File: src/rtl/branch_resolve_unit_if.sv
// Request/result bus of the branch resolve unit: one request channel, one result channel, flush and stats.
interface branch_resolve_unit_if #(
  parameter int WIDTH      = 32,
  parameter int PC_WIDTH   = 32,
  parameter int STAT_WIDTH = 16
);
  // Handshake: a transfer happens on a rising edge where valid && ready; the
  // sender holds valid and data until then, and ready may depend on valid.
  logic                  In_Valid;
  logic                  In_Ready;
  logic [WIDTH-1:0]      InA;
  logic [WIDTH-1:0]      InB;
  logic [2:0]            Control;
  logic [PC_WIDTH-1:0]   PC;
  logic [15:0]           Offset;
  logic                  Pred_Taken;
  logic                  Flush;
  logic                  Out_Valid;
  logic                  Out_Ready;
  logic                  Taken;
  logic                  Mispredict;
  logic [PC_WIDTH-1:0]   Redirect_PC;
  logic [STAT_WIDTH-1:0] Stat_Branches;
  logic [STAT_WIDTH-1:0] Stat_Mispredicts;

  modport master (
    output In_Valid, InA, InB, Control, PC, Offset, Pred_Taken, Flush, Out_Ready,
    input  In_Ready, Out_Valid, Taken, Mispredict, Redirect_PC,
           Stat_Branches, Stat_Mispredicts
  );

  modport slave (
    input  In_Valid, InA, InB, Control, PC, Offset, Pred_Taken, Flush, Out_Ready,
    output In_Ready, Out_Valid, Taken, Mispredict, Redirect_PC,
           Stat_Branches, Stat_Mispredicts
  );
endinterface

File: src/rtl/branch_resolve_unit.sv
// Two-stage branch resolution: S1 captures operands and both candidate PCs, S2 resolves and holds the result.
// Define BRU_STATS_EN to build the saturating branch/mispredict counters; otherwise the Stat_* ports read 0.
module branch_resolve_unit #(
  parameter int WIDTH      = 32,
  parameter int PC_WIDTH   = 32,
  parameter int STAT_WIDTH = 16
) (
  input  logic                  Clock,
  input  logic                  Reset_n,
  branch_resolve_unit_if.slave  bus
);

  logic                s2_adv;
  logic                s1_adv;
  logic                in_fire;
  logic [PC_WIDTH-1:0] pc_plus4;
  logic [PC_WIDTH-1:0] offset_bytes;

  logic                s1_valid;
  logic [WIDTH-1:0]    s1_a;
  logic [WIDTH-1:0]    s1_b;
  logic [2:0]          s1_ctl;
  logic                s1_pred;
  logic [PC_WIDTH-1:0] s1_pc4;
  logic [PC_WIDTH-1:0] s1_tgt;

  logic                cond_taken;
  logic                a_neg;
  logic                a_zero;

  logic                out_valid;
  logic                out_taken;
  logic                out_mis;
  logic [PC_WIDTH-1:0] out_redirect;

  assign s2_adv       = !out_valid || bus.Out_Ready;
  assign s1_adv       = !s1_valid || s2_adv;
  assign bus.In_Ready = s1_adv && !bus.Flush;
  assign in_fire      = bus.In_Valid && bus.In_Ready;

  assign pc_plus4     = bus.PC + PC_WIDTH'(4);
  assign offset_bytes = {{(PC_WIDTH-18){bus.Offset[15]}}, bus.Offset, 2'b00};

  always_ff @(posedge Clock) begin
    if (!Reset_n)       s1_valid <= 1'b0;
    else if (bus.Flush) s1_valid <= 1'b0;
    else if (s1_adv)    s1_valid <= bus.In_Valid;
  end

  // S1 payload is qualified by s1_valid, so it needs no reset.
  always_ff @(posedge Clock) begin
    if (in_fire) begin
      s1_a    <= bus.InA;
      s1_b    <= bus.InB;
      s1_ctl  <= bus.Control;
      s1_pred <= bus.Pred_Taken;
      s1_pc4  <= pc_plus4;
      s1_tgt  <= pc_plus4 + offset_bytes;
    end
  end

  assign a_neg  = s1_a[WIDTH-1];
  assign a_zero = (s1_a == '0);

  always_comb begin
    cond_taken = 1'b0;
    case (s1_ctl)
      3'b000:  cond_taken = (s1_a == s1_b);
      3'b001:  cond_taken = (s1_a != s1_b);
      3'b010:  cond_taken = a_neg;
      3'b011:  cond_taken = !a_neg;
      3'b100:  cond_taken = !a_neg && !a_zero;
      3'b101:  cond_taken = a_neg || a_zero;
      3'b110:  cond_taken = ($signed(s1_a) < $signed(s1_b));
      default: cond_taken = (s1_a < s1_b);
    endcase
  end

  // Result registers only move when the consumer can take a new value.
  always_ff @(posedge Clock) begin
    if (!Reset_n) begin
      out_valid    <= 1'b0;
      out_taken    <= 1'b0;
      out_mis      <= 1'b0;
      out_redirect <= '0;
    end else if (bus.Flush) begin
      out_valid <= 1'b0;
    end else if (s2_adv) begin
      out_valid <= s1_valid;
      if (s1_valid) begin
        out_taken    <= cond_taken;
        out_mis      <= (cond_taken != s1_pred);
        out_redirect <= cond_taken ? s1_tgt : s1_pc4;
      end
    end
  end

  assign bus.Out_Valid   = out_valid;
  assign bus.Taken       = out_taken;
  assign bus.Mispredict  = out_mis;
  assign bus.Redirect_PC = out_redirect;

`ifdef BRU_STATS_EN
  logic                  out_fire;
  logic [STAT_WIDTH-1:0] stat_br;
  logic [STAT_WIDTH-1:0] stat_mp;

  // A result killed by Flush in the same cycle is not counted.
  assign out_fire = out_valid && bus.Out_Ready && !bus.Flush;

  always_ff @(posedge Clock) begin
    if (!Reset_n) begin
      stat_br <= '0;
      stat_mp <= '0;
    end else if (out_fire) begin
      if (stat_br != '1)            stat_br <= stat_br + 1'b1;
      if (out_mis && stat_mp != '1) stat_mp <= stat_mp + 1'b1;
    end
  end

  assign bus.Stat_Branches    = stat_br;
  assign bus.Stat_Mispredicts = stat_mp;
`else
  assign bus.Stat_Branches    = '0;
  assign bus.Stat_Mispredicts = '0;
`endif

endmodule
File: src/flat_wrapper.sv
// flat-port wrapper written by rule: the top's interface ports become plain ports
module branch_resolve_unit_flat 
#(
  parameter int WIDTH      = 32,
  parameter int PC_WIDTH   = 32,
  parameter int STAT_WIDTH = 16
)
  (Clock, Reset_n, bus_In_Valid, bus_InA, bus_InB, bus_Control, bus_PC, bus_Offset, bus_Pred_Taken, bus_Flush, bus_Out_Ready, bus_In_Ready, bus_Out_Valid, bus_Taken, bus_Mispredict, bus_Redirect_PC, bus_Stat_Branches, bus_Stat_Mispredicts);
  branch_resolve_unit_if #(.WIDTH(WIDTH), .PC_WIDTH(PC_WIDTH), .STAT_WIDTH(STAT_WIDTH)) bus_i ();
  input  logic Clock;
  input  logic Reset_n;
  input wire logic [$bits(bus_i.In_Valid)-1:0] bus_In_Valid;
  input wire logic [$bits(bus_i.InA)-1:0] bus_InA;
  input wire logic [$bits(bus_i.InB)-1:0] bus_InB;
  input wire logic [$bits(bus_i.Control)-1:0] bus_Control;
  input wire logic [$bits(bus_i.PC)-1:0] bus_PC;
  input wire logic [$bits(bus_i.Offset)-1:0] bus_Offset;
  input wire logic [$bits(bus_i.Pred_Taken)-1:0] bus_Pred_Taken;
  input wire logic [$bits(bus_i.Flush)-1:0] bus_Flush;
  input wire logic [$bits(bus_i.Out_Ready)-1:0] bus_Out_Ready;
  output wire logic [$bits(bus_i.In_Ready)-1:0] bus_In_Ready;
  output wire logic [$bits(bus_i.Out_Valid)-1:0] bus_Out_Valid;
  output wire logic [$bits(bus_i.Taken)-1:0] bus_Taken;
  output wire logic [$bits(bus_i.Mispredict)-1:0] bus_Mispredict;
  output wire logic [$bits(bus_i.Redirect_PC)-1:0] bus_Redirect_PC;
  output wire logic [$bits(bus_i.Stat_Branches)-1:0] bus_Stat_Branches;
  output wire logic [$bits(bus_i.Stat_Mispredicts)-1:0] bus_Stat_Mispredicts;
  assign bus_i.In_Valid = bus_In_Valid;
  assign bus_i.InA = bus_InA;
  assign bus_i.InB = bus_InB;
  assign bus_i.Control = bus_Control;
  assign bus_i.PC = bus_PC;
  assign bus_i.Offset = bus_Offset;
  assign bus_i.Pred_Taken = bus_Pred_Taken;
  assign bus_i.Flush = bus_Flush;
  assign bus_i.Out_Ready = bus_Out_Ready;
  assign bus_In_Ready = bus_i.In_Ready;
  assign bus_Out_Valid = bus_i.Out_Valid;
  assign bus_Taken = bus_i.Taken;
  assign bus_Mispredict = bus_i.Mispredict;
  assign bus_Redirect_PC = bus_i.Redirect_PC;
  assign bus_Stat_Branches = bus_i.Stat_Branches;
  assign bus_Stat_Mispredicts = bus_i.Stat_Mispredicts;
  branch_resolve_unit #(.WIDTH(WIDTH), .PC_WIDTH(PC_WIDTH), .STAT_WIDTH(STAT_WIDTH)) u_core (.Clock(Clock), .Reset_n(Reset_n), .bus(bus_i));
endmodule
File: config.mk
export PLATFORM = ihp-sg13g2
export DESIGN_NAME = branch_resolve_unit_flat
export DESIGN_NICKNAME = d
export VERILOG_FILES = /design/src/rtl/branch_resolve_unit_if.sv /design/src/rtl/branch_resolve_unit.sv /design/src/flat_wrapper.sv
export SDC_FILE = /design/constraint.sdc
export NUM_CORES = 1
export LEC_CHECK = 0
export BUFFER_PORTS_ARGS = -buffer_cell sg13g2_buf_2
export CORE_ASPECT_RATIO = 0.8
export CORE_MARGIN = 20
export CORE_UTILIZATION = 64
export CTS_BUF_LIST = sg13g2_buf_4 sg13g2_buf_8
export DETAILED_ROUTE_END_ITERATION = 12
export GPL_TIMING_DRIVEN = 1
export PLACE_DENSITY = 0.9
export SLEW_MARGIN = 15
export SYNTH_ARGS = -nofsm -noshare
export SYNTH_HDL_FRONTEND = slang
export SYNTH_SLANG_ARGS = --single-unit
File: constraint.sdc
create_clock -name Clock -period 4.3 [get_ports Clock]
set_input_delay 0.86 -clock Clock [delete_from_list [all_inputs] [get_ports Clock]]
set_output_delay 0.86 -clock Clock [all_outputs]
set_load 0.05 [all_outputs]
-- Word level (Yosys, flattened, before mapping)
Index checks and enable logic that the tools add are counted.
- add/sub/neg operators: 2
- magnitude comparators: 2
- equal/unequal tests: 9
- multiplexer cells: 2
- bitwise operators: 2
- reductions and logical operators: 15
- operators by type and width (kind ; number):
    < comparator 32 bit ; 2
    adder 32 x 3 -> 32 bit (second input constant) ; 1
    adder 32 bit ; 1
    == test 32 bit ; 1
    zero test 32 bit ; 1
    two-way mux 32 bit ; 1
    != test 32 bit ; 1
    == test 3 bit (second input constant) ; 3
    one-hot mux 1 bit (7 select lines) ; 1
    == test 3 x 2 -> 1 bit (second input constant) ; 2
    zero test 1 bit ; 5
    == test 3 x 1 -> 1 bit (second input constant) ; 1
    logical AND 1 bit ; 3
    zero test 3 bit ; 1
    logical OR 1 bit ; 3
    AND reduction 3 bit ; 1
    NOT 1 bit ; 2
    OR reduction 2 bit ; 1
    != test 1 bit ; 1
- flip-flop bits (word level): 168
- input port bits: 121
- output and inout bits: 68
- logic and storage cells: 43

-- Longest topological paths before layout
Gate-level depths: netlist (run 1).
- depth in word-level cells: 5
- gate-level depth with buffers: 17
- gate-level depth less buffers: 11

-- Worst setup path before layout (run 1)
OpenSTA, ideal clock, no wires.
- kind: in2reg
- from: input port bus_PC[5]
- to: register u_core.s1_tgt[21]
- setup time: 0.127 ns
- arrival time: 2.759 ns
- data required time: 4.173 ns
- setup slack: 1.414 ns
- stages: 16
- path buffers: 6
- cells stage by stage: buf_8 -> and4_2 -> buf_8 -> buf_8 -> and4_1 -> buf_1 -> mux2_1 -> a221oi_1 -> nand4_1 -> buf_4 -> a21o_1 -> buf_4 -> a221oi_1 -> a221oi_1 -> xnor2_1 -> o21ai_1
- word-level cells in the longest chain between the ends: 2
- ends and longest elaborated chain (element ; RTL line ; text):
    from (decl) ; flat_wrapper.sv:16 ; input wire logic [$bits(bus_i.PC)-1:0] bus_PC;
    adder 32 x 3 -> 32 bit ; branch_resolve_unit.sv:41 ; assign pc_plus4 = bus.PC + PC_WIDTH'(4);
    adder 32 bit ; branch_resolve_unit.sv:58 ; s1_tgt <= pc_plus4 + offset_bytes;
    to (signal assigned) ; branch_resolve_unit.sv:58 ;
    to (decl) ; branch_resolve_unit.sv:25 ; logic [PC_WIDTH-1:0] s1_tgt;
Every way passes these cells.
A chain may end at the register's enable or synchronous reset.

-- Final worst setup path (run 1)
- from: input port bus_PC[5]
- to: register u_core.s1_tgt[29]
Same word-level chain as after synthesis.

==> flow_summary.toml, run 1 <==
[run]
maxCapViolCount = 0

[routing]
wl_metal2_microns = 21000
routed_wl_microns = 40300
route.metal3.wl_microns = 18100
vias = 9904
viasPerCell = 5.86
dr.pass1.iters = 5
drtIter0Drc = 644
antenna_left = 0
wl_metal4_microns = 1230
wl_per_cell_microns = 23.8
drc = 0

[sta]
slew_violations = 0
tns_ns = 0
hold_viol_final = 0
worstMarginPinSlew_ns = 0.782
clock.fmax_mhz = 309
slew_headroom = 0.688
clock_skew_ns = 0.00811
post-route-period-util = 0.752
rsz0062_at_grt = "false"
period_minus_slack_ns = 3.23
worst_slack_ns = 1.07
drv_fanout = 1
setup_viol = 0

[global_route]
first_global_vias = 9876
grt_antenna_before_repair = 0
grt-ovfl-total = 0
grt_max_degree = 17
grt_pass1_wl_microns = 63200
grtUsageTotal = 0.113

[cts]
path_clk_slew_ns = 0.03
htreeDepth = 5
clk-insertion-delay-late_ns = 0.31
ctsHoldBuffers = 0
clockBufferDepth = 3
cts_tree = "built"
cts_setup_buffers = 0
cts_sinks = 166
cts_root_buf = "buf_8"
postCtsResizedCells = 0
numCtsBuffers = 49

[final_layout]
nets = 1808
areaGrowthSynthToFinish_pct = 16.3
drive_above_1_share = 0.128
diodes = 0

[yosys]
syn_area_per_cell_sq_um = 14.8
yosysWarningCount = 1
syn_inst = 1347
ys.flop_type = "dfrbpq_1"
netlist_area_sq_mm = 0.0199
yosysSeqAreaShare = 0.409
synth.distinct_cells = 38
ys_seq_elements = 166

[power_and_ir_drop]
combPwrFrac = 0.158
pwr-share-clk = 0.294
p_seq_frac = 0.547
switching_share = 0.219
p_int_mw = 3.44
irDropWorstVdd_uv = 5160
power_density_mw_per_mm2 = 190
p_leak_nw = 592
p_sw_mw = 0.965

[worst_setup_path]
crit_chain = "buf_2 > and4_2 > buf_1 > nand4_1 > nor4_2 > nand2_1 > xor2_1 > nand3_1 > nor4_2 > a22oi_1 > xnor2_1 > o21ai_1"
arrival_ns = 3.41
critPathCaptureType = "register"
cp.required_ns = 4.48
criticalPathCategory = "in -> reg"
crit_buf_inv = 2
start_kind = "primary input"
crit_top_cell = "nor4_2"
rrSetupSlack_ns = 1.38
path_delay_family = "simple AND/OR/NAND/NOR gates"
r2r-start = "u_core.s1_a[14]"
max_stage_delay_ns = 0.35
critPathSlowestCell = "nand4_1"
r2r_cells = 13
reg2reg_to = "u_core.bus.Mispredict"
crit_fanout = 8

[floorplanning]
dieHeight_microns = 198
row_count = 41
die-width_microns = 237
tap_cells = 0
die_area_sq_mm = 0.0469
start_util = 0.652
io_pins = 189
core_area_sq_mm = 0.0305

[hold_path]
worstHoldStart = "u_core.s1_tgt[8]"
hp-class = "reg -> reg"
hold_depth = 2
holdPathEnd = "u_core.s1_tgt[8]"

[placed_design]
dp_hpwl_microns = 32400
preCtsSetupSlack_ns = 0.836
gp_congestion = 0.518
numPortBuffers = 156

[outcome]
status = "finished, violations left"
violations = "max-fanout violations"
==> power by group through the flow <==
stage	Clock (mW)	Combinational (mW)	Sequential, mW
after global routing	1.38	0.768	2.43
after floorplan	0	0.536	2.40
final	1.29	0.697	2.41
after detailed placement	0	0.678	2.42
after CTS	1.31	0.686	2.41
after global placement	0	0.656	2.41
==> cell families after synthesis <==
logic type                Yosys count  synth area share
and+or+nand+nor                   519             0.234
DFF                               166             0.409
buffers and inverters             212            0.0873
xor gates and xnor gates           89            0.0649
AOI/OAI and AO/OA                 292             0.144
muxes                              67            0.0611
other                               2          0.000730
==> sequential cells by signal, indices dropped and copies added (netlist names) <==
name	count
u_core.bus.Taken	1
u_core.s1_b	32
u_core.s1_ctl	3
u_core.s1_tgt	32
u_core.s1_a	32
u_core.bus.Mispredict	1
u_core.s1_valid	1
u_core.bus.Out_Valid	1
u_core.s1_pc4	30
u_core.s1_pred	1
u_core.bus.Redirect_PC	32
==> cells in the mapped netlist, types with 4 or more instances <==
cell type	count	share of area
nor4_1	22	0.012
buf_1	109	0.040
or2_1	9	0.0041
nand2_1	138	0.050
o21ai_1	160	0.073
or4_1	9	0.0066
mux2_1	67	0.061
a221oi_1	20	0.015
xor2_1	21	0.015
nand3_1	33	0.015
nor2b_1	30	0.014
nor3_1	53	0.024
inv_1	71	0.019
buf_8	13	0.015
nor2_1	77	0.028
and4_1	11	0.0080
and3_1	8	0.0051
a21oi_1	80	0.036
and2_1	46	0.021
nand3b_1	5	0.0032
a21o_1	20	0.013
nand2b_1	36	0.016
buf_2	10	0.0046
xnor2_1	68	0.050
or3_1	4	0.0026
buf_4	8	0.0058
dfrbpq_1	166	0.41
a22oi_1	11	0.0060
nand4_1	29	0.016
==> worst register-to-register path, stage delays in order, from the launching register on <==
cell and delay (ns):
dfrbpq_1 0.25, nand2b_1 0.15, nand4_1 0.16, nor4_1 0.31, and2_1 0.17, nand4_1 0.17, o21ai_1 0.13, nand4_1 0.13
a21o_1 0.13, a221oi_1 0.49, buf_2 0.31, buf_1 0.19, nand4_1 0.14, nand3_1 0.07
==> routing by layer <==
layer	vias to the layer above	part of all wire	track usage
Metal1	5188	-	-
Metal5	-	0	0
Metal4	0	0.031	0.00278
Metal2	4427	0.52	0.275
Metal3	289	0.45	0.183
==> cell type report <==
class,instances,area (sq um)
clock buffers,49,1160
repair buffers,234,1980
inverters,71,386
fillers,1391,7360
flip-flops and latches,166,8130
clock inverters,6,32.7
tie cells,198,1440
multi-input cells,967,10000
==> cell usage in the layout (no fill, tap or decap), types with 67 or more instances in the layout <==
| master | instances |
|---|---|
| a21oi_1 | 80 |
| buf_1 | 77 |
| buf_2 | 157 |
| dfrbpq_1 | 166 |
| inv_1 | 77 |
| mux2_1 | 67 |
| nand2_1 | 138 |
| nor2_1 | 77 |
| o21ai_1 | 160 |
| tiehi | 166 |
| xnor2_1 | 68 |
==> worst max path at each step <==
stage	startpoint	endpoint	slack, ns	cells after the start
floorplan	bus_PC[5]	u_core.s1_tgt[21]	1.41	16
global placement	bus_PC[5]	u_core.s1_tgt[29]	0.95	12
detailed placement	bus_PC[5]	u_core.s1_tgt[29]	0.84	12
CTS	bus_PC[5]	u_core.s1_tgt[29]	1.16	12
global route	bus_PC[5]	u_core.s1_tgt[29]	0.89	12
finish	bus_PC[5]	u_core.s1_tgt[29]	1.07	12
==> stage by stage <==
stage	instances	cell area (sq um)	power, mW	hold slack [ns]	util
2_1_floorplan	1543	21300	2.93	0.262	-
4_1_cts	1691	23100	4.40	0.285	0.759
3_3_place_gp	1636	21900	3.07	0.273	0.720
3_5_place_dp	1636	21900	3.10	0.278	0.720
5_1_grt	1691	23100	4.57	0.295	0.759
6_report	1691	23100	4.40	0.282	0.759
Note: power is estimated with default switching activity, not from simulation.
==> inputs of run 2 (changes only) <==
Settings changed: CORE_UTILIZATION 64 to 59, PLACE_DENSITY 0.9 to 0.84.
Clock period 4.3 ns to 3.3 ns, I/O delays scaled along.
==> run 2 against run 1 <==
Compared with the run above: the flow still finishes with violations (max-fanout violations); clock skew decreased by 0.0010 ns; register-to-register slack got worse by 0.80 ns; non-clock buffer count increased by 6; wire length increased by 0.98%; worst hold slack about the same; worst setup slack got worse by 0.61 ns; first-iteration DRC count decreased by 3.3%; highest routed layer is now Metal5.
==> flow_summary.toml, run 2 (synthesis results as in run 1) <==
[cts]
path_clk_slew_ns = 0.03
cts_sinks = 166
postCtsResizedCells = 0
clk-insertion-delay-late_ns = 0.31
cts_setup_buffers = 0
htreeDepth = 5
numCtsBuffers = 49
ctsHoldBuffers = 0
cts_tree = "built"
clockBufferDepth = 3
cts_root_buf = "buf_8"

[worst_setup_path]
criticalPathCategory = "in -> reg"
arrival_ns = 3.02
reg2reg_to = "u_core.bus.Redirect_PC[28]"
startpoint = "bus_PC[4]"
start_kind = "primary input"
crit_fanout = 7
critPathCaptureType = "register"
critical_path_cell_count = 13
crit_end = "u_core.s1_tgt[21]"
critPathSlowestCell = "a221oi_1"
path_delay_family = "compound AO/OA/AOI/OAI gates"
crit_buf_inv = 3
rrSetupSlack_ns = 0.58
r2r-start = "u_core.s1_a[29]"
crit_chain = "buf_2 > and4_2 > buf_1 > buf_1 > nand4_1 > xor2_1 > a221oi_1 > nand3_1 > a21o_1 > a221oi_1 > a221oi_1 > xnor2_1 > o21ai_1"
max_stage_delay_ns = 0.35
crit_top_cell = "a221oi_1"
r2r_cells = 13
cp.required_ns = 3.47

[floorplanning]
core_area_sq_mm = 0.0325
die_area_sq_mm = 0.0501
die-width_microns = 245
dieHeight_microns = 204
tap_cells = 0
row_count = 42
start_util = 0.611
io_pins = 189

[routing]
routed_wl_microns = 40700
drc = 0
vias = 10034
antenna_left = 0
dr.pass1.iters = 5
wl_per_cell_microns = 24.0
viasPerCell = 5.91
drtIter0Drc = 623

[sta]
slew_violations = 0
period_minus_slack_ns = 2.84
rsz0062_at_grt = "false"
setup_viol = 0
clock_skew_ns = 0.00708
slew_headroom = 0.807
clock.fmax_mhz = 352
hold_viol_final = 0
worst_slack_ns = 0.459
worstMarginPinSlew_ns = 0.483
tns_ns = 0
drv_fanout = 1
post-route-period-util = 0.861

[global_route]
first_global_vias = 9881
grt_max_degree = 17
grt_pass1_wl_microns = 63800
grt-ovfl-total = 0
grt_antenna_before_repair = 0
grtUsageTotal = 0.107

[hold_path]
worstHoldStart = "u_core.s1_tgt[15]"
hold_depth = 2
hp-class = "reg -> reg"

[placed_design]
preCtsSetupSlack_ns = 0.236
gp_congestion = 0.583
numPortBuffers = 156
dp_hpwl_microns = 33100

[final_layout]
diodes = 0
final_cell_mix = "dfrbpq_1, tiehi, o21ai_1, buf_2, nand2_1"
areaGrowthSynthToFinish_pct = 16.5
drive_above_1_share = 0.128
nets = 1814
fin_util = 0.712

[run]
maxCapViolCount = 0

[power_and_ir_drop]
p_leak_nw = 707
combPwrFrac = 0.159
switching_share = 0.221
p_int_mw = 4.48
pwr-share-clk = 0.295
p_sw_mw = 1.27
irDropWorstVdd_uv = 5700
power_mw = 5.75
p_seq_frac = 0.546
power_density_mw_per_mm2 = 248

[outcome]
violations = "max-fanout violations"
status = "finished, violations left"
-- run 2: changes by cell type in the layout (fill, tap and decap cells not counted) --
cell   delta
buf_1     +5
buf_2     +1
-- run 2: worst reg2reg max path: cells and delay by family, from the launching register on --
family,cells,stage delay (ns)
flip-flops,1,0.21
AO/OA/AOI/OAI,3,0.57
AND/OR/NAND/NOR,8,1.35
buffers and inverters,2,0.45
-- run 2: area by class of cell --
| class | instances | area (sq um) |
|---|---|---|
| Clock buffer | 49 | 1160 |
| Clock inverter | 6 | 32.7 |
| Fill cell | 1606 | 9360 |
| Inverter | 71 | 386 |
| Multi-Input combinational cell | 967 | 10000 |
| Sequential cell | 166 | 8130 |
| Tie cell | 198 | 1440 |
| Timing Repair Buffer | 240 | 2030 |
-- run 2: power by group through the flow --
stage / sequential, mW / clock [mW] / combinational, mW
5_1_grt: 3.16 / 1.81 / 1.01
2_1_floorplan: 3.12 / 0 / 0.698
3_5_place_dp: 3.16 / 0 / 0.894
3_3_place_gp: 3.15 / 0 / 0.863
6_report: 3.14 / 1.70 / 0.914
4_1_cts: 3.14 / 1.71 / 0.902
-- run 2: how the worst min path moves through the flow --
stage                         to  slack, ns
2_1_floorplan  u_core.s1_tgt[12]       0.26
5_1_grt         u_core.s1_pc4[7]       0.30
6_report       u_core.s1_tgt[15]       0.28
3_3_place_gp   u_core.s1_tgt[13]       0.27
3_5_place_dp   u_core.s1_pc4[20]       0.28
4_1_cts        u_core.s1_pc4[20]       0.28
-- run 2: per-stage QoR --
| stage | cell area (sq um) | std cells | hold WS, ns |
|---|---|---|---|
| finish | 23200 | 1697 | 0.282 |
| global route | 23200 | 1697 | 0.298 |
| CTS | 23200 | 1697 | 0.284 |
| detailed placement | 22000 | 1642 | 0.277 |
| global placement | 22000 | 1642 | 0.273 |
| floorplan | 21300 | 1543 | 0.262 |
-- run 2: metal layers --
layer / up-vias / GRT usage / wire length [microns]
Metal2: 4487 / 0.263 / 20700
Metal5: - / 0 / 41
Metal3: 337 / 0.172 / 18300
Metal1: 5198 / - / -
Metal4: 12 / 0.00228 / 1610
==> inputs of run 3 (changes only) <==
Settings changed: MAX_ROUTING_LAYER from default to Metal4.
Clock period 3.3 ns to 2.8 ns, I/O delays scaled along.
==> run 3 against run 2 <==
Compared with the run above: the run still ends with max-fanout violations unresolved; cell count rose by 1.4%; sequential power rose by 18%; wire length rose by 0.23%; global-route usage rose by 4.2 points; total power rose by 18%; critical path type unchanged; critical endpoint is now u_core.s1_tgt[19].
==> flow_summary.toml, run 3 (synthesis results as in run 1) <==
[sta]
worstMarginPinSlew_ns = 0.300
post-route-period-util = 0.926
slew_violations = 0
period_minus_slack_ns = 2.59
slew_headroom = 0.881
tns_ns = 0
hold_viol_final = 0
clock.fmax_mhz = 386
setup_viol = 0
rsz0062_at_grt = "false"
clock_skew_ns = 0.00741
drv_fanout = 1

[cts]
clk-insertion-delay-late_ns = 0.31
htreeDepth = 5
cts_sinks = 166
cts_root_buf = "buf_8"
numCtsBuffers = 49
cts_tree = "built"
clockBufferDepth = 3
path_clk_slew_ns = 0.03

[global_route]
grt-ovfl-total = 0
grt_max_degree = 17
grtUsageTotal = 0.149
grt_pass1_wl_microns = 64100
use_metal3 = 0.175
grt_use_metal4 = 0.00395
gr-max-usage-layer = "Metal2"
first_global_vias = 10054
grt_antenna_before_repair = 0
grtUsagemetal2 = 0.259

[routing]
wl_per_cell_microns = 23.7
dr.pass1.iters = 4
drc = 0
drtIter0Drc = 647
routed_wl_microns = 40800
wl_metal2_microns = 21000
vias = 9923
wl_metal4_microns = 1310
viasPerCell = 5.77
route.metal3.wl_microns = 18500
antenna_left = 0

[run]
maxCapViolCount = 0

[floorplanning]
io_pins = 189
row_count = 42
start_util = 0.611
tap_cells = 0
dieHeight_microns = 204
die-width_microns = 245
core_area_sq_mm = 0.0325
die_area_sq_mm = 0.0501

[worst_setup_path]
cp.required_ns = 2.96
rrSetupSlack_ns = 0.29
reg2reg_to = "u_core.bus.Redirect_PC[27]"
critPathCaptureType = "register"
arrival_ns = 2.76
start_kind = "primary input"
crit_fanout = 8
r2r_cells = 16
startpoint = "bus_PC[5]"
r2r-start = "u_core.s1_b[15]"
crit_end = "u_core.s1_tgt[19]"
criticalPathCategory = "in -> reg"

[final_layout]
areaGrowthSynthToFinish_pct = 17.5
drive_above_1_share = 0.131
fin_util = 0.718
diodes = 0
nets = 1837
final_cell_mix = "dfrbpq_1, tiehi, buf_2, o21ai_1, nand2_1"
fillers = 1572

[placed_design]
gp_congestion = 0.717
numPortBuffers = 156
dp_hpwl_microns = 33200

[power_and_ir_drop]
irDropWorstVdd_uv = 5140
power_density_mw_per_mm2 = 290
p_leak_nw = 702

[hold_path]
hp-class = "reg -> reg"

[outcome]
status = "finished, violations left"
violations = "max-fanout violations"
run 3: cell types whose count changed in the layout (fill, tap and decap cells not counted):
cell / delta
nor4_2: +1
buf_2: +7
buf_1: +16
nor4_1: -1
run 3: metal layers:
layer / vias to the layer above / share of wire
Metal1: 5243 / -
Metal2: 4448 / 0.51
Metal3: 232 / 0.45
Metal4: 0 / 0.032
Metal5: - / 0
run 3: cell type report:
type	instances	area (sq um)	share of cell area
multi-input combinational	967	10000	0.429
clock inverter	6	32.7	0.00140
inverter	71	386	0.0165
timing repair buffer	263	2210	0.0945
clock buffer	49	1160	0.0494
tie	198	1440	0.0615
sequential	166	8130	0.348
run 3: stage by stage:
step                setup WS (ns)  power, mW  hold slack (ns)  std cells  area, sq um
floorplan                   0.214       4.50            0.262       1543        21300
global placement          0.00662       4.74            0.271       1662        22100
detailed placement         -0.101       4.79            0.277       1662        22100
CTS                        0.0981       6.79            0.284       1717        23300
global route               0.0175       7.05            0.296       1720        23400
finish                      0.206       6.79            0.282       1720        23400
run 3: what timing repair did:
action                                  in CTS  in global routing
endpoints found under the setup margin       0                 30
resized for setup                            0                  2
hold buffers                                 0                  0
endpoints found under the hold margin        0                  0
setup buffers                                0                  3
run 3: worst min path at each step:
stage               slack (ns)               from           endpoint  cells past startpoint
finish                    0.28  u_core.s1_tgt[24]  u_core.s1_tgt[24]                      2
detailed placement        0.28  u_core.s1_pc4[13]  u_core.s1_pc4[13]                      2
global route              0.30  u_core.s1_tgt[10]  u_core.s1_tgt[10]                      2
global placement          0.27   u_core.s1_tgt[8]   u_core.s1_tgt[8]                      2
floorplan                 0.26  u_core.s1_tgt[12]  u_core.s1_tgt[12]                      2
CTS                       0.28  u_core.s1_pc4[13]  u_core.s1_pc4[13]                      2
run 3: where the power goes:
part           switching [mW]  internal [mW]
registers               0.156           3.54
clock network           0.717           1.29
logic                   0.628          0.460
total                    1.50           5.29
run 3: worst max-delay path, stage by stage:
cell     delay, ns
buf_2         0.09
and4_2        0.25
buf_1         0.17
nand4_1       0.15
buf_1         0.16
xor2_1        0.19
xnor2_1       0.16
nand3_1       0.15
a21o_1        0.21
a21oi_1       0.21
o21ai_1       0.18
o21ai_1       0.12
nand4_1       0.14
